`src/rtl/reg_write_scoreboard.sv`:
```
// Pending-register-write scoreboard: per-register in-flight counters fed by
// ID issue, WB commit and squash events, with a combinational RAW hazard query.
module reg_write_scoreboard #(
    parameter int NUM_REGS  = 16,
    parameter int REG_W     = 4,
    parameter int CNT_W     = 2,
    parameter int WB_BYPASS = 1
) (
    input  logic                     clk,
    input  logic                     rst,
    input  logic                     issue_valid,
    input  logic                     issue_wb_en,
    input  logic [REG_W-1:0]         issue_dest,
    input  logic                     kill_valid,
    input  logic [REG_W-1:0]         kill_dest,
    input  logic                     wb_valid,
    input  logic [REG_W-1:0]         wb_dest,
    input  logic [REG_W-1:0]         src1,
    input  logic [REG_W-1:0]         src2,
    input  logic                     two_src,
    output logic                     hazard,
    output logic [NUM_REGS-1:0]      busy_mask,
    output logic [REG_W+CNT_W-1:0]   inflight_total,
    output logic                     sb_error
);

    localparam int CNT_MAX = (1 << CNT_W) - 1;
    localparam int TOT_W   = REG_W + CNT_W;

    logic [CNT_W-1:0]    count_q [NUM_REGS];
    logic [CNT_W-1:0]    count_d [NUM_REGS];
    logic [NUM_REGS-1:0] busy_q, busy_d;
    logic [TOT_W-1:0]    total_q, total_d;
    logic                err_q, err_d;
    logic                issue_ev_s, issue_ok_s, kill_ok_s, wb_ok_s;
    logic                range_err_s, sat_err_s;
    logic                pend1_s, pend2_s;
    int                  nxt_v;

    // A register still counts as pending unless its last write commits this very cycle.
    function automatic logic pend_f(input logic [CNT_W-1:0] cnt,
                                    input logic [REG_W-1:0] idx,
                                    input logic             wbv,
                                    input logic [REG_W-1:0] wbd);
        return (cnt != CNT_W'(0)) &&
               !((WB_BYPASS != 0) && wbv && (wbd == idx) && (cnt == CNT_W'(1)));
    endfunction

    // Qualify events and flag any destination outside the tracked register range.
    always_comb begin
        issue_ev_s  = issue_valid & issue_wb_en;
        issue_ok_s  = issue_ev_s && (int'(issue_dest) < NUM_REGS);
        kill_ok_s   = kill_valid && (int'(kill_dest) < NUM_REGS);
        wb_ok_s     = wb_valid && (int'(wb_dest) < NUM_REGS);
        range_err_s = (issue_ev_s && !issue_ok_s) ||
                      (kill_valid && !kill_ok_s) ||
                      (wb_valid && !wb_ok_s);
    end

    // Net per-register update with saturation at both ends, plus the derived summaries.
    always_comb begin
        sat_err_s = 1'b0;
        busy_d    = '0;
        total_d   = '0;
        nxt_v     = 0;
        for (int r = 0; r < NUM_REGS; r++) begin
            nxt_v = int'(count_q[r])
                  + ((issue_ok_s && (int'(issue_dest) == r)) ? 1 : 0)
                  - ((kill_ok_s  && (int'(kill_dest)  == r)) ? 1 : 0)
                  - ((wb_ok_s    && (int'(wb_dest)    == r)) ? 1 : 0);
            if (nxt_v > CNT_MAX) begin
                count_d[r] = CNT_W'(CNT_MAX);
                sat_err_s  = 1'b1;
            end else if (nxt_v < 0) begin
                count_d[r] = CNT_W'(0);
                sat_err_s  = 1'b1;
            end else begin
                count_d[r] = CNT_W'(nxt_v);
            end
            busy_d[r] = (count_d[r] != CNT_W'(0));
            total_d   = total_d + TOT_W'(count_d[r]);
        end
        err_d = err_q | sat_err_s | range_err_s;
    end

    // State registers; the error flag is sticky until reset.
    always_ff @(posedge clk or posedge rst) begin
        if (rst) begin
            for (int r = 0; r < NUM_REGS; r++) begin
                count_q[r] <= CNT_W'(0);
            end
            busy_q  <= '0;
            total_q <= '0;
            err_q   <= 1'b0;
        end else begin
            for (int r = 0; r < NUM_REGS; r++) begin
                count_q[r] <= count_d[r];
            end
            busy_q  <= busy_d;
            total_q <= total_d;
            err_q   <= err_d;
        end
    end

    // Out-of-range sources never stall.
    always_comb begin
        if (int'(src1) < NUM_REGS) begin
            pend1_s = pend_f(count_q[src1], src1, wb_valid, wb_dest);
        end else begin
            pend1_s = 1'b0;
        end
        if (int'(src2) < NUM_REGS) begin
            pend2_s = pend_f(count_q[src2], src2, wb_valid, wb_dest);
        end else begin
            pend2_s = 1'b0;
        end
        hazard = !rst && (pend1_s || (two_src && pend2_s));
    end

    assign busy_mask      = busy_q;
    assign inflight_total = total_q;
    assign sb_error       = err_q;

endmodule
```
`config.mk`:
```
export PLATFORM = ihp-sg13g2
export DESIGN_NAME = reg_write_scoreboard
export DESIGN_NICKNAME = d
export VERILOG_FILES = /design/src/rtl/reg_write_scoreboard.sv
export SDC_FILE = /design/constraint.sdc
export NUM_CORES = 1
export LEC_CHECK = 0
export BUFFER_PORTS_ARGS = -buffer_cell sg13g2_buf_4
export CAP_MARGIN = 0
export CORE_MARGIN = 20
export CORE_UTILIZATION = 45
export CTS_CLUSTER_DIAMETER = 100
export CTS_CLUSTER_SIZE = 8
export DETAILED_ROUTE_END_ITERATION = 10
export HOLD_SLACK_MARGIN = 0.02
export MAX_ROUTING_LAYER = Metal4
export PLACE_DENSITY = 0.64
export SYNTH_ARGS = -nofsm -noshare
export SYNTH_HDL_FRONTEND = slang
export SYNTH_SLANG_ARGS = --single-unit
```
`constraint.sdc`:
```
create_clock -name clk -period 8.6 [get_ports clk]
set_clock_uncertainty 0.05 [all_clocks]
set_input_delay 1.72 -clock clk [delete_from_list [all_inputs] [get_ports clk]]
set_output_delay 1.72 -clock clk [all_outputs]
set_load 0.05 [all_outputs]
```
==> metrics.yaml, run 1 <==
tap_cells: 0
power.density_mw_per_mm2: 167.2
clock-root-buffer: "buf_8"
synth_cells: 967
slew_viol_final: 0
tns_ns: 0
hp-class: "flop to flop"
die_y_um: 204.3
routed_via_density: 7.020
worstPathRequired_ns: 8.61
vias: 6683
numPortBuffers: 50
clk_path_buf_depth: 2
drive_gt1_frac: 0.1008
synthSimpleGateAreaFrac: 0.3152
ioPinCount: 51
final_antenna_net_count: 0
core_sq_mm: 0.02606
yosys_register_bits: 55
fin_crit_ns: 5.370
initial_core_util: 0.4663
fin_util: 0.4742
hold_viol: 0
antenna_found_initial: 0
cts_resized: 0
vdd_drop_max_uv: 9538
cts.sinks: 55
place_hpwl_mm: 22.46
setup_violations: 0
timing_worst_setup_path_type: "input port to flop"
wirelength_mm: 27.51
postCtsSetupBuffers: 0
synth_ff_type: "dfrbpq_1"
drt_iter0_drc: 523
synth_cell_types: 37
grt_max_degree: 9
crit_path_end_kind: "flop"
metal2_length_mm: 12.86
cts_tree: "built"
crit_path_start_kind: "input port"
status: "complete, no violations"
antenna_cells: 0
worst_pin_slew_ns: 0.5559
drc: 0
synth-seq-area-share: 0.2217
gp_congestion: 0.6182
synthXorXnorAreaFrac: 0.09675
period_share: 0.6244
grt_pass1_vias: 6395
fill_cells: 1629
p_leak_nw: 903.8
clkTransAtPathRegs_ns: 0.03
max_freq_ghz: 0.1862
crit_arrival_ns: 5.38
dr.pass1.iters: 5
wl_metal3_mm: 13.16
grt_pass1_wl_mm: 42.29
htree_levels: 3
synth_compound_area_frac: 0.2052
crit_fanout: 5
syn2layout_area_growth_pct: 1.687
avgRoutedWirePerCell_um: 28.90
hold_buffers: 0
cts_buffers: 9
grt_use_total: 0.1217
nets: 980
wl_metal4_mm: 1.493
synth_comb_area_leader: "simple AND/OR/NAND/NOR gates"
synth_warnings: 1
dieWidth_um: 204.3
fanout_violations: 0
syn_nets: 994
clock_latency_ns: 0.19
avgSynthCellArea_sq_um: 12.57
die_area_sq_mm: 0.04175
muxShareOfSynthArea: 0.06331
slew_headroom: 0.7783
row_count: 42
maxCapViolCount: 0
final_common_cell: "nor2_1"
final_cell_mix: "nor2_1, o21ai_1, a21oi_1"
grt_overflow: 0
syn_area_sq_mm: 0.01215
rsz0062_at_grt: "no"
==> metal layers <==
metal / vias to the layer above / global-route usage / part of all wire
Metal2: 3121 / 0.2062 / 0.47
Metal5: - / - / 0
Metal4: 0 / 0.002218 / 0.054
Metal3: 187 / 0.1489 / 0.48
Metal1: 3375 / - / -
==> cell usage after synthesis (13+ instances only) <==
library cell  instances  area, sq um
buf_4                17        246.8
nand2_1              59        428.2
nand4_1              18        196.0
xnor2_1              58        841.9
nor3_1               42        381.0
a221oi_1             17        246.8
nand3_1              42        381.0
nor4_1               13        141.5
or3_1                15        190.5
xor2_1               23        333.8
nand2b_1             22        199.6
buf_1                61        442.7
and2_1               20        181.4
a21oi_1              76        689.5
dfrbpq_1             55         2694
buf_2                21        190.5
mux2_1               14        254.0
or2_1                33        299.4
a21o_1               30        381.0
o21ai_1              85        771.1
nor2_2               14        152.4
nor2_1               87        631.4
inv_1                48        261.3
mux4_1               13        495.3
a22oi_1              32        347.2
==> through the flow <==
stage,setup slack (ns),hold slack (ns),power [mW],std cells,area [sq um]
floorplan,3.555,0.2604,1.803,967,12150
global route,2.920,0.3519,2.247,952,12360
CTS,3.306,0.3043,2.064,952,12360
finish,3.230,0.2924,2.066,952,12360
global placement,3.102,0.2867,1.902,942,12140
detailed placement,3.103,0.2952,1.914,942,12140
==> final timing paths <==
path	slack, ns	depth (start not counted)	endpoint	startpoint
max in group asynchronous	5.93	5	busy_mask[8]$_DFF_PP0_	rst
max	3.23	18	inflight_total[5]$_DFF_PP0_	issue_dest[0]
max reg2reg	5.16	17	inflight_total[5]$_DFF_PP0_	count_q[1]$_DFF_PP0_
min in group asynchronous	1.80	2	busy_mask[12]$_DFF_PP0_	rst
min	0.29	2	busy_mask[9]$_DFF_PP0_	count_q[12]$_DFF_PP0_
min reg2reg	0.29	2	busy_mask[9]$_DFF_PP0_	count_q[12]$_DFF_PP0_
==> flip-flops by register name (all words and copies together), names as in the netlist <==
| name | flops |
|---|---|
| count_q | 32 |
| busy_mask | 16 |
| inflight_total | 6 |
| sb_error | 1 |
==> worst max-delay path, cell delays in order <==
cell and delay [ns]:
buf_4 0.07, nand4_1 0.47, or2_1 0.26, mux2_1 0.14, a221oi_1 0.31, or3_1 0.17
nand3_1 0.20, and2_1 0.15, xnor2_1 0.15, nor3_1 0.10, nor4_2 0.25, xnor2_1 0.19
xnor2_1 0.23, mux2_2 0.26, a221oi_1 0.33, nor2_2 0.13, a221oi_1 0.16, nand3_1 0.08
==> layout make-up <==
| cell class | count | area [sq um] | share of cell area |
|---|---|---|---|
| multi-input combinational | 763 | 8270 | 0.6692 |
| inverter | 48 | 261.3 | 0.02114 |
| timing repair buffer | 76 | 914.5 | 0.07400 |
| sequential | 55 | 2694 | 0.2180 |
| clock inverter | 1 | 5.443 | 0.0004405 |
| clock buffer | 9 | 212.3 | 0.01718 |
==> cell families (layout without fill, tap and decap cells) <==
family	Yosys count	count (layout)
multiplexers	28	28
AND/OR/NAND/NOR	410	410
flip-flops	55	55
buffers and inverters	149	134
AO/OA/AOI/OAI	244	244
XOR/XNOR	81	81
==> report_power, final <==
part / total [mW] / internal [mW] / switching, mW
Sequential: 0.505 / 0.459 / 0.0462
Clock: 0.148 / 0.0776 / 0.0698
Combinational: 1.41 / 0.624 / 0.789
Total: 2.07 / 1.16 / 0.905
No activity file was read; power rests on OpenSTA's default activity.
==> inputs of run 2 (changes only) <==
- ABC_AREA: default -> 1
- clock period: 8.6 -> 5.37 ns (I/O delays scaled with it)
==> run 2 against run 1 <==
Synthesized cell count rose by 8.5%. Global-route usage shrank 0.092 points. Die area down 2.9%. Non-clock buffer count shrank 8. Setup slack got worse by 1.9 ns. Clock-buffer cell count stayed put. Cell area rose by 1.4%. Sequential share of layout area shrank 0.30 points. Routed wire length shrank 4.9%. Worst hold slack improved by 0.11 ns. Final cell count up 16%. Critical endpoint is now inflight_total[4]$_DFF_PP0_.
==> metrics.yaml, run 2 <==
status: "complete, no violations"  # unchanged
cp_slowest_stage_delay_ns: 0.24  # was 0.47 ns
tns_ns: 0  # unchanged
grt_max_degree: 9  # unchanged
timing_worst_setup_path_type: "input port to flop"  # unchanged
antenna_found_initial: 0  # unchanged
metal2_usage: 0.2002  # was 0.2062
clock-root-buffer: "buf_8"  # unchanged
largest_reg_flops: 32  # unchanged
row_count: 41  # was 42
fanout_violations: 0  # unchanged
synth_warnings: 1  # unchanged
antenna_cells: 0  # unchanged
core_sq_mm: 0.02492  # was 0.02606 sq mm
grt_use_total: 0.1208  # was 0.1217
worst_pin_slew_ns: 0.3981  # was 0.5559 ns
largest-register: "count_q"  # unchanged
drc: 0  # unchanged
max_freq_ghz: 0.2489
grt_pass1_wl_mm: 40.26  # was 42.29 mm
htree_levels: 3  # unchanged
metal2_length_mm: 12.40  # was 12.86 mm
drive_gt1_frac: 0.1913  # was 0.1008
die_area_sq_mm: 0.04054  # was 0.04175 sq mm
fin_util: 0.5029  # was 0.4742
nets: 1131  # was 980
period_share: 0.7482
setup_violations: 0  # unchanged
syn_nets: 1076  # was 994
place_hpwl_mm: 22.48  # was 22.46 mm
slowest_stage: "xor2_1"  # was nand4_1
multiInputGateArea_sq_mm: 0.007909  # was 0.008270 sq mm
wl_metal4_mm: 1.114  # was 1.493 mm
final_antenna_net_count: 0  # unchanged
synth-seq-area-share: 0.2300  # was 0.2217
cts.sinks: 55  # unchanged
dr.pass1.iters: 5  # unchanged
tap_cells: 0  # unchanged
grt_overflow: 0  # unchanged
postCtsSetupBuffers: 0  # unchanged
dieWidth_um: 201.3  # was 204.3 um
worstPathRequired_ns: 5.39  # was 8.61 ns
slew_headroom: 0.8412  # was 0.7783
synth_top_area_frac: 0.2300  # was 0.2217
avgSynthCellArea_sq_um: 11.17  # was 12.57 sq um
place_ws_ns: 1.175  # was 3.103 ns
wl_metal3_mm: 12.66  # was 13.16 mm
drt_iter0_drc: 326  # was 523
synth_cells: 1049  # was 967
path_common_cell: "xnor2_1"
grt.metal4_usage: 0.0006613  # was 0.002218
clkTransAtPathRegs_ns: 0.03  # about the same
yosysMostFrequentCell: "nand2_1"  # was nor2_1
hold_buffers: 0  # unchanged
avgRoutedWirePerCell_um: 23.73  # was 28.90 um
cts_buffers: 9  # unchanged
initial_core_util: 0.4700  # was 0.4663
ys_top_cells_by_count: "nand2_1, inv_1, nand3_1, nand2_2, xnor2_1"  # was nor2_1, o21ai_1, a21oi_1, buf_1, nand2_1
hold_viol: 0  # unchanged
rsz0062_at_grt: "no"  # unchanged
fill_cells: 1578  # was 1,629
gp_congestion: 0.6534  # was 0.6182
routed_via_density: 5.972  # was 7.020
ioPinCount: 51  # unchanged
top_usage_layer: "Metal2"  # unchanged
clk_path_buf_depth: 2  # unchanged
yosys_register_bits: 55  # unchanged
syn_area_sq_mm: 0.01171  # was 0.01215 sq mm
grt_pass1_vias: 6554  # was 6,395
yosys.area.top_type: "dfrbpq_1"  # unchanged
final_common_cell: "nand2_1"  # was nor2_1
synth.area.top_cells: "dfrbpq_1, nand2_1, nand3_1, xnor2_1, nand2_2"  # was dfrbpq_1, xnor2_1, o21ai_1, a21oi_1, nor2_1
clock_latency_ns: 0.19  # about the same
synth_ff_type: "dfrbpq_1"  # unchanged
synth_cell_types: 36  # was 37
hp-class: "flop to flop"  # unchanged
crit_fanout: 4  # was 5
crit_path_end_kind: "flop"  # unchanged
finalWorstSetupSlack_ns: 1.352  # was 3.230 ns
place_area_sq_mm: 0.01231  # was 0.01214 sq mm
syn2layout_area_growth_pct: 6.986  # was 1.687%
cts_resized: 0  # unchanged
post-route-cell-area_sq_mm: 0.01253  # was 0.01236 sq mm
slew_viol_final: 0  # unchanged
final_cell_mix: "nand2_1, inv_1, nand3_1"  # was nor2_1, o21ai_1, a21oi_1
crit_path_start_kind: "input port"  # unchanged
seqCellArea_sq_mm: 0.002694  # unchanged
maxCapViolCount: 0  # unchanged
fin_crit_ns: 4.018
numPortBuffers: 50  # unchanged
grt_util_metal3: 0.1527  # was 0.1489
crit_arrival_ns: 4.04  # was 5.38 ns
cts_tree: "built"  # unchanged
wirelength_mm: 26.18  # was 27.51 mm
die_y_um: 201.3  # was 204.3 um
vias: 6587  # was 6,683
[run 2: cell count changes after synthesis, moves of 24 or more]
cell	before	now
inv_1	48	131
or2_1	33	3
nand2_2	2	82
o21ai_1	85	31
nand2_1	59	220
nand3_1	42	115
nor2_1	87	63
buf_1	61	18
a21o_1	30	5
[run 2: final cells by class]
type / count / area share
flip-flops and latches: 55 / 0.2150
multi-input cells: 821 / 0.6311
inverters: 149 / 0.06819
clock buffers: 9 / 0.01694
clock inverters: 1 / 0.0004343
repair buffers: 68 / 0.06834
[run 2: per-layer routing]
metal   part of all wire  vias up
Metal3              0.48      162
Metal5                 0        -
Metal4             0.043        0
Metal1                 -     3485
Metal2              0.47     2940
[run 2: through the flow]
stage,hold WS [ns],cells
floorplan,0.3175,1049
global placement,0.3851,1093
detailed placement,0.3861,1093
CTS,0.4000,1103
global route,0.4423,1103
finish,0.4043,1103
[run 2: cell families (layout without fill, tap and decap cells)]
| logic type | after synthesis | in the layout | share of synthesized area |
|---|---|---|---|
| simple gates | 625 | 625 | 0.4749 |
| flops | 55 | 55 | 0.2300 |
| compound gates | 106 | 106 | 0.08873 |
| xor+xnor | 90 | 90 | 0.1115 |
| buf+inv | 173 | 227 | 0.09480 |
[run 2: final timing paths]
kind / start / cells after the start / slack, ns / to
hold / removal: count_q[29]$_DFF_PP0_ / 2 / 0.40 / count_q[29]$_DFF_PP0_
max in group asynchronous: rst / 5 / 3.34 / busy_mask[7]$_DFF_PP0_
setup reg to reg: count_q[4]$_DFF_PP0_ / 24 / 2.52 / inflight_total[4]$_DFF_PP0_
setup / recovery: kill_dest[1] / 26 / 1.35 / inflight_total[4]$_DFF_PP0_
min in group asynchronous: rst / 2 / 1.17 / count_q[29]$_DFF_PP0_
hold reg to reg: count_q[29]$_DFF_PP0_ / 2 / 0.40 / count_q[29]$_DFF_PP0_
[run 2: worst max-delay path: cells and delay by family]
kind,cells,cell delay (ns)
and+or+nand+nor,15,1.59
xor gates and xnor gates,6,0.98
AOI/OAI and AO/OA,1,0.21
buffers and inverters,4,0.20
Power of run 2 is left out: the tool's default activity adds up to more than one toggle a clock period on the data nets, which glitch-free logic cannot reach.
==> inputs of run 3 (changes only) <==
- PLACE_DENSITY: 0.64 -> 0.67
- clock period: 5.37 -> 3.35 ns (I/O delays scaled with it)
==> run 3 against run 2 <==
The flow now finishes with violations (setup timing). Sequential share of layout area decreased by 3.9 points. Final cell count increased by 30%. First-iteration DRC count increased by 0.61%. Routed wire length increased by 11%. Critical path depth increased by 2. Critical path type unchanged. Highest routed layer unchanged.
==> metrics.yaml, run 3 (synthesized netlist as in run 2, its figures left out) <==
drt_iter0_drc: 328  # was 326
slowest_stage: "xor2_1"  # unchanged
antenna_cells: 0  # unchanged
crit_path_start_kind: "input port"  # unchanged
vias: 7703  # was 6,587
crit_buf_inv: 6  # was 4
place_hpwl_mm: 24.00  # was 22.48 mm
violations: "setup timing"
hold_viol: 0  # unchanged
numPortBuffers: 50  # unchanged
crit_path_end_kind: "flop"  # unchanged
setup_violations: 4  # was 0
crit_cells: 28  # was 26
worstPathRequired_ns: 3.37  # was 5.39 ns
cts.sinks: 55  # unchanged
clock_latency_ns: 0.19  # about the same
wirelength_mm: 29.09  # was 26.18 mm
cp_slowest_stage_delay_ns: 0.20  # was 0.24 ns
wl_metal4_mm: 1.430  # was 1.114 mm
clkTransAtPathRegs_ns: 0.04  # was 0.03 ns
grt_pass1_wl_mm: 45.91  # was 40.26 mm
grt_overflow: 0  # unchanged
status: "complete, but fails checks"  # was complete, no violations
dr.pass1.iters: 4  # was 5
fin_cells: 1430  # was 1,103
avgRoutedWirePerCell_um: 20.34  # was 23.73 um
slew_viol_final: 0  # unchanged
reg2reg_depth: 30  # was 24
cts_tree: "built"  # unchanged
drc: 0  # unchanged
row_count: 41  # unchanged
fin_crit_ns: 3.471
final_antenna_net_count: 0  # unchanged
largest_reg_flops: 32  # unchanged
min_path_cells: 4  # was 2
place_inst: 1374  # was 1,093
clk_path_buf_depth: 2  # unchanged
max_freq_ghz: 0.2881
initial_core_util: 0.4700  # unchanged
final_common_cell: "buf_1"  # was nand2_1
period_share: 1.036
dieWidth_um: 201.3  # unchanged
metal2_length_mm: 14.67  # was 12.40 mm
die_area_sq_mm: 0.04054  # unchanged
crit_arrival_ns: 3.49  # was 4.04 ns
gp_congestion: 0.6392  # was 0.6534
largest-register: "count_q"  # unchanged
grt_use_total: 0.1352  # was 0.1208
final_cell_mix: "buf_1, nand2_1, inv_1"  # was nand2_1, inv_1, nand3_1
fin_util: 0.6146  # was 0.5029
grt_max_degree: 9  # unchanged
crit_fanout: 4  # unchanged
fanout_violations: 0  # unchanged
nets: 1458  # was 1,131
place_ws_ns: -0.3133  # was 1.175 ns
finalWorstSetupSlack_ns: -0.1209  # was 1.352 ns
core_sq_mm: 0.02492  # unchanged
crit_family: "simple AND/OR/NAND/NOR gates"  # unchanged
hp-class: "flop to flop"  # unchanged
cts_buffers: 9  # unchanged
maxCapViolCount: 0  # unchanged
tns_ns: -0.3719  # was 0 ns
routed_via_density: 5.387  # was 5.972
hold_buffers: 0  # unchanged
syn2layout_area_growth_pct: 30.75  # was 6.986%
htree_levels: 3  # unchanged
antenna_found_initial: 0  # unchanged
grt_pass1_vias: 7711  # was 6,554
slew_headroom: 0.8774  # was 0.8412
worst_pin_slew_ns: 0.3075  # was 0.3981 ns
timing_worst_setup_path_type: "input port to flop"  # unchanged
path_common_cell: "nand3_1"  # was xnor2_1
rsz0062_at_grt: "yes"  # was no
die_y_um: 201.3  # unchanged
ioPinCount: 51  # unchanged
tap_cells: 0  # unchanged
wl_metal3_mm: 12.99  # was 12.66 mm
clock-root-buffer: "buf_8"  # unchanged
drive_gt1_frac: 0.2028  # was 0.1913
==> run 3: worst paths after layout <==
kind,startpoint,end,slack (ns)
min reg2reg,sb_error$_DFF_PP0_,sb_error$_DFF_PP0_,0.41
max,kill_dest[2],inflight_total[3]$_DFF_PP0_,-0.12
max in group asynchronous,rst,sb_error$_DFF_PP0_,1.74
max reg2reg,count_q[3]$_DFF_PP0_,inflight_total[4]$_DFF_PP0_,0.60
min,sb_error$_DFF_PP0_,sb_error$_DFF_PP0_,0.41
min in group asynchronous,rst,count_q[29]$_DFF_PP0_,0.82
==> run 3: layer usage <==
layer,global-route usage,share of wire,vias up
Metal5,-,0,-
Metal4,0.004078,0.049,0
Metal3,0.1617,0.45,203
Metal2,0.2324,0.50,3358
Metal1,-,-,4142
==> run 3: layout make-up <==
cell class	count	area (sq um)
Sequential cell	55	2694
Multi-Input combinational cell	821	8114
Timing Repair Buffer	395	3415
Inverter	149	874.5
Clock buffer	9	212.3
Clock inverter	1	5.443
Fill cell	1497	9605
==> run 3: worst register-to-register path, delay by kind of cell (launching register included) <==
family	cells	stage delay (ns)
flip-flops	1	0.21
XOR/XNOR	5	0.68
buffers and inverters	5	0.30
AO/OA/AOI/OAI	1	0.13
AND/OR/NAND/NOR	19	1.25
==> run 3: what timing repair did <==
action / CTS / global route
gates resized for setup: 30 / 36
endpoints found under the hold margin: 0 / 0
pin swaps: 58 / 66
setup endpoints to repair: 4 / 5
cloned: 0 / 0
setup buffers: 25 / 25
==> run 3: through the flow <==
step	cell area (sq um)	hold WS, ns
2_1_floorplan	11710	0.3175
3_3_place_gp	14430	0.4043
3_5_place_dp	14430	0.4067
4_1_cts	14960	0.4078
5_1_grt	15320	0.4343
6_report	15320	0.4118
Power of run 3 is left out for the same reason.
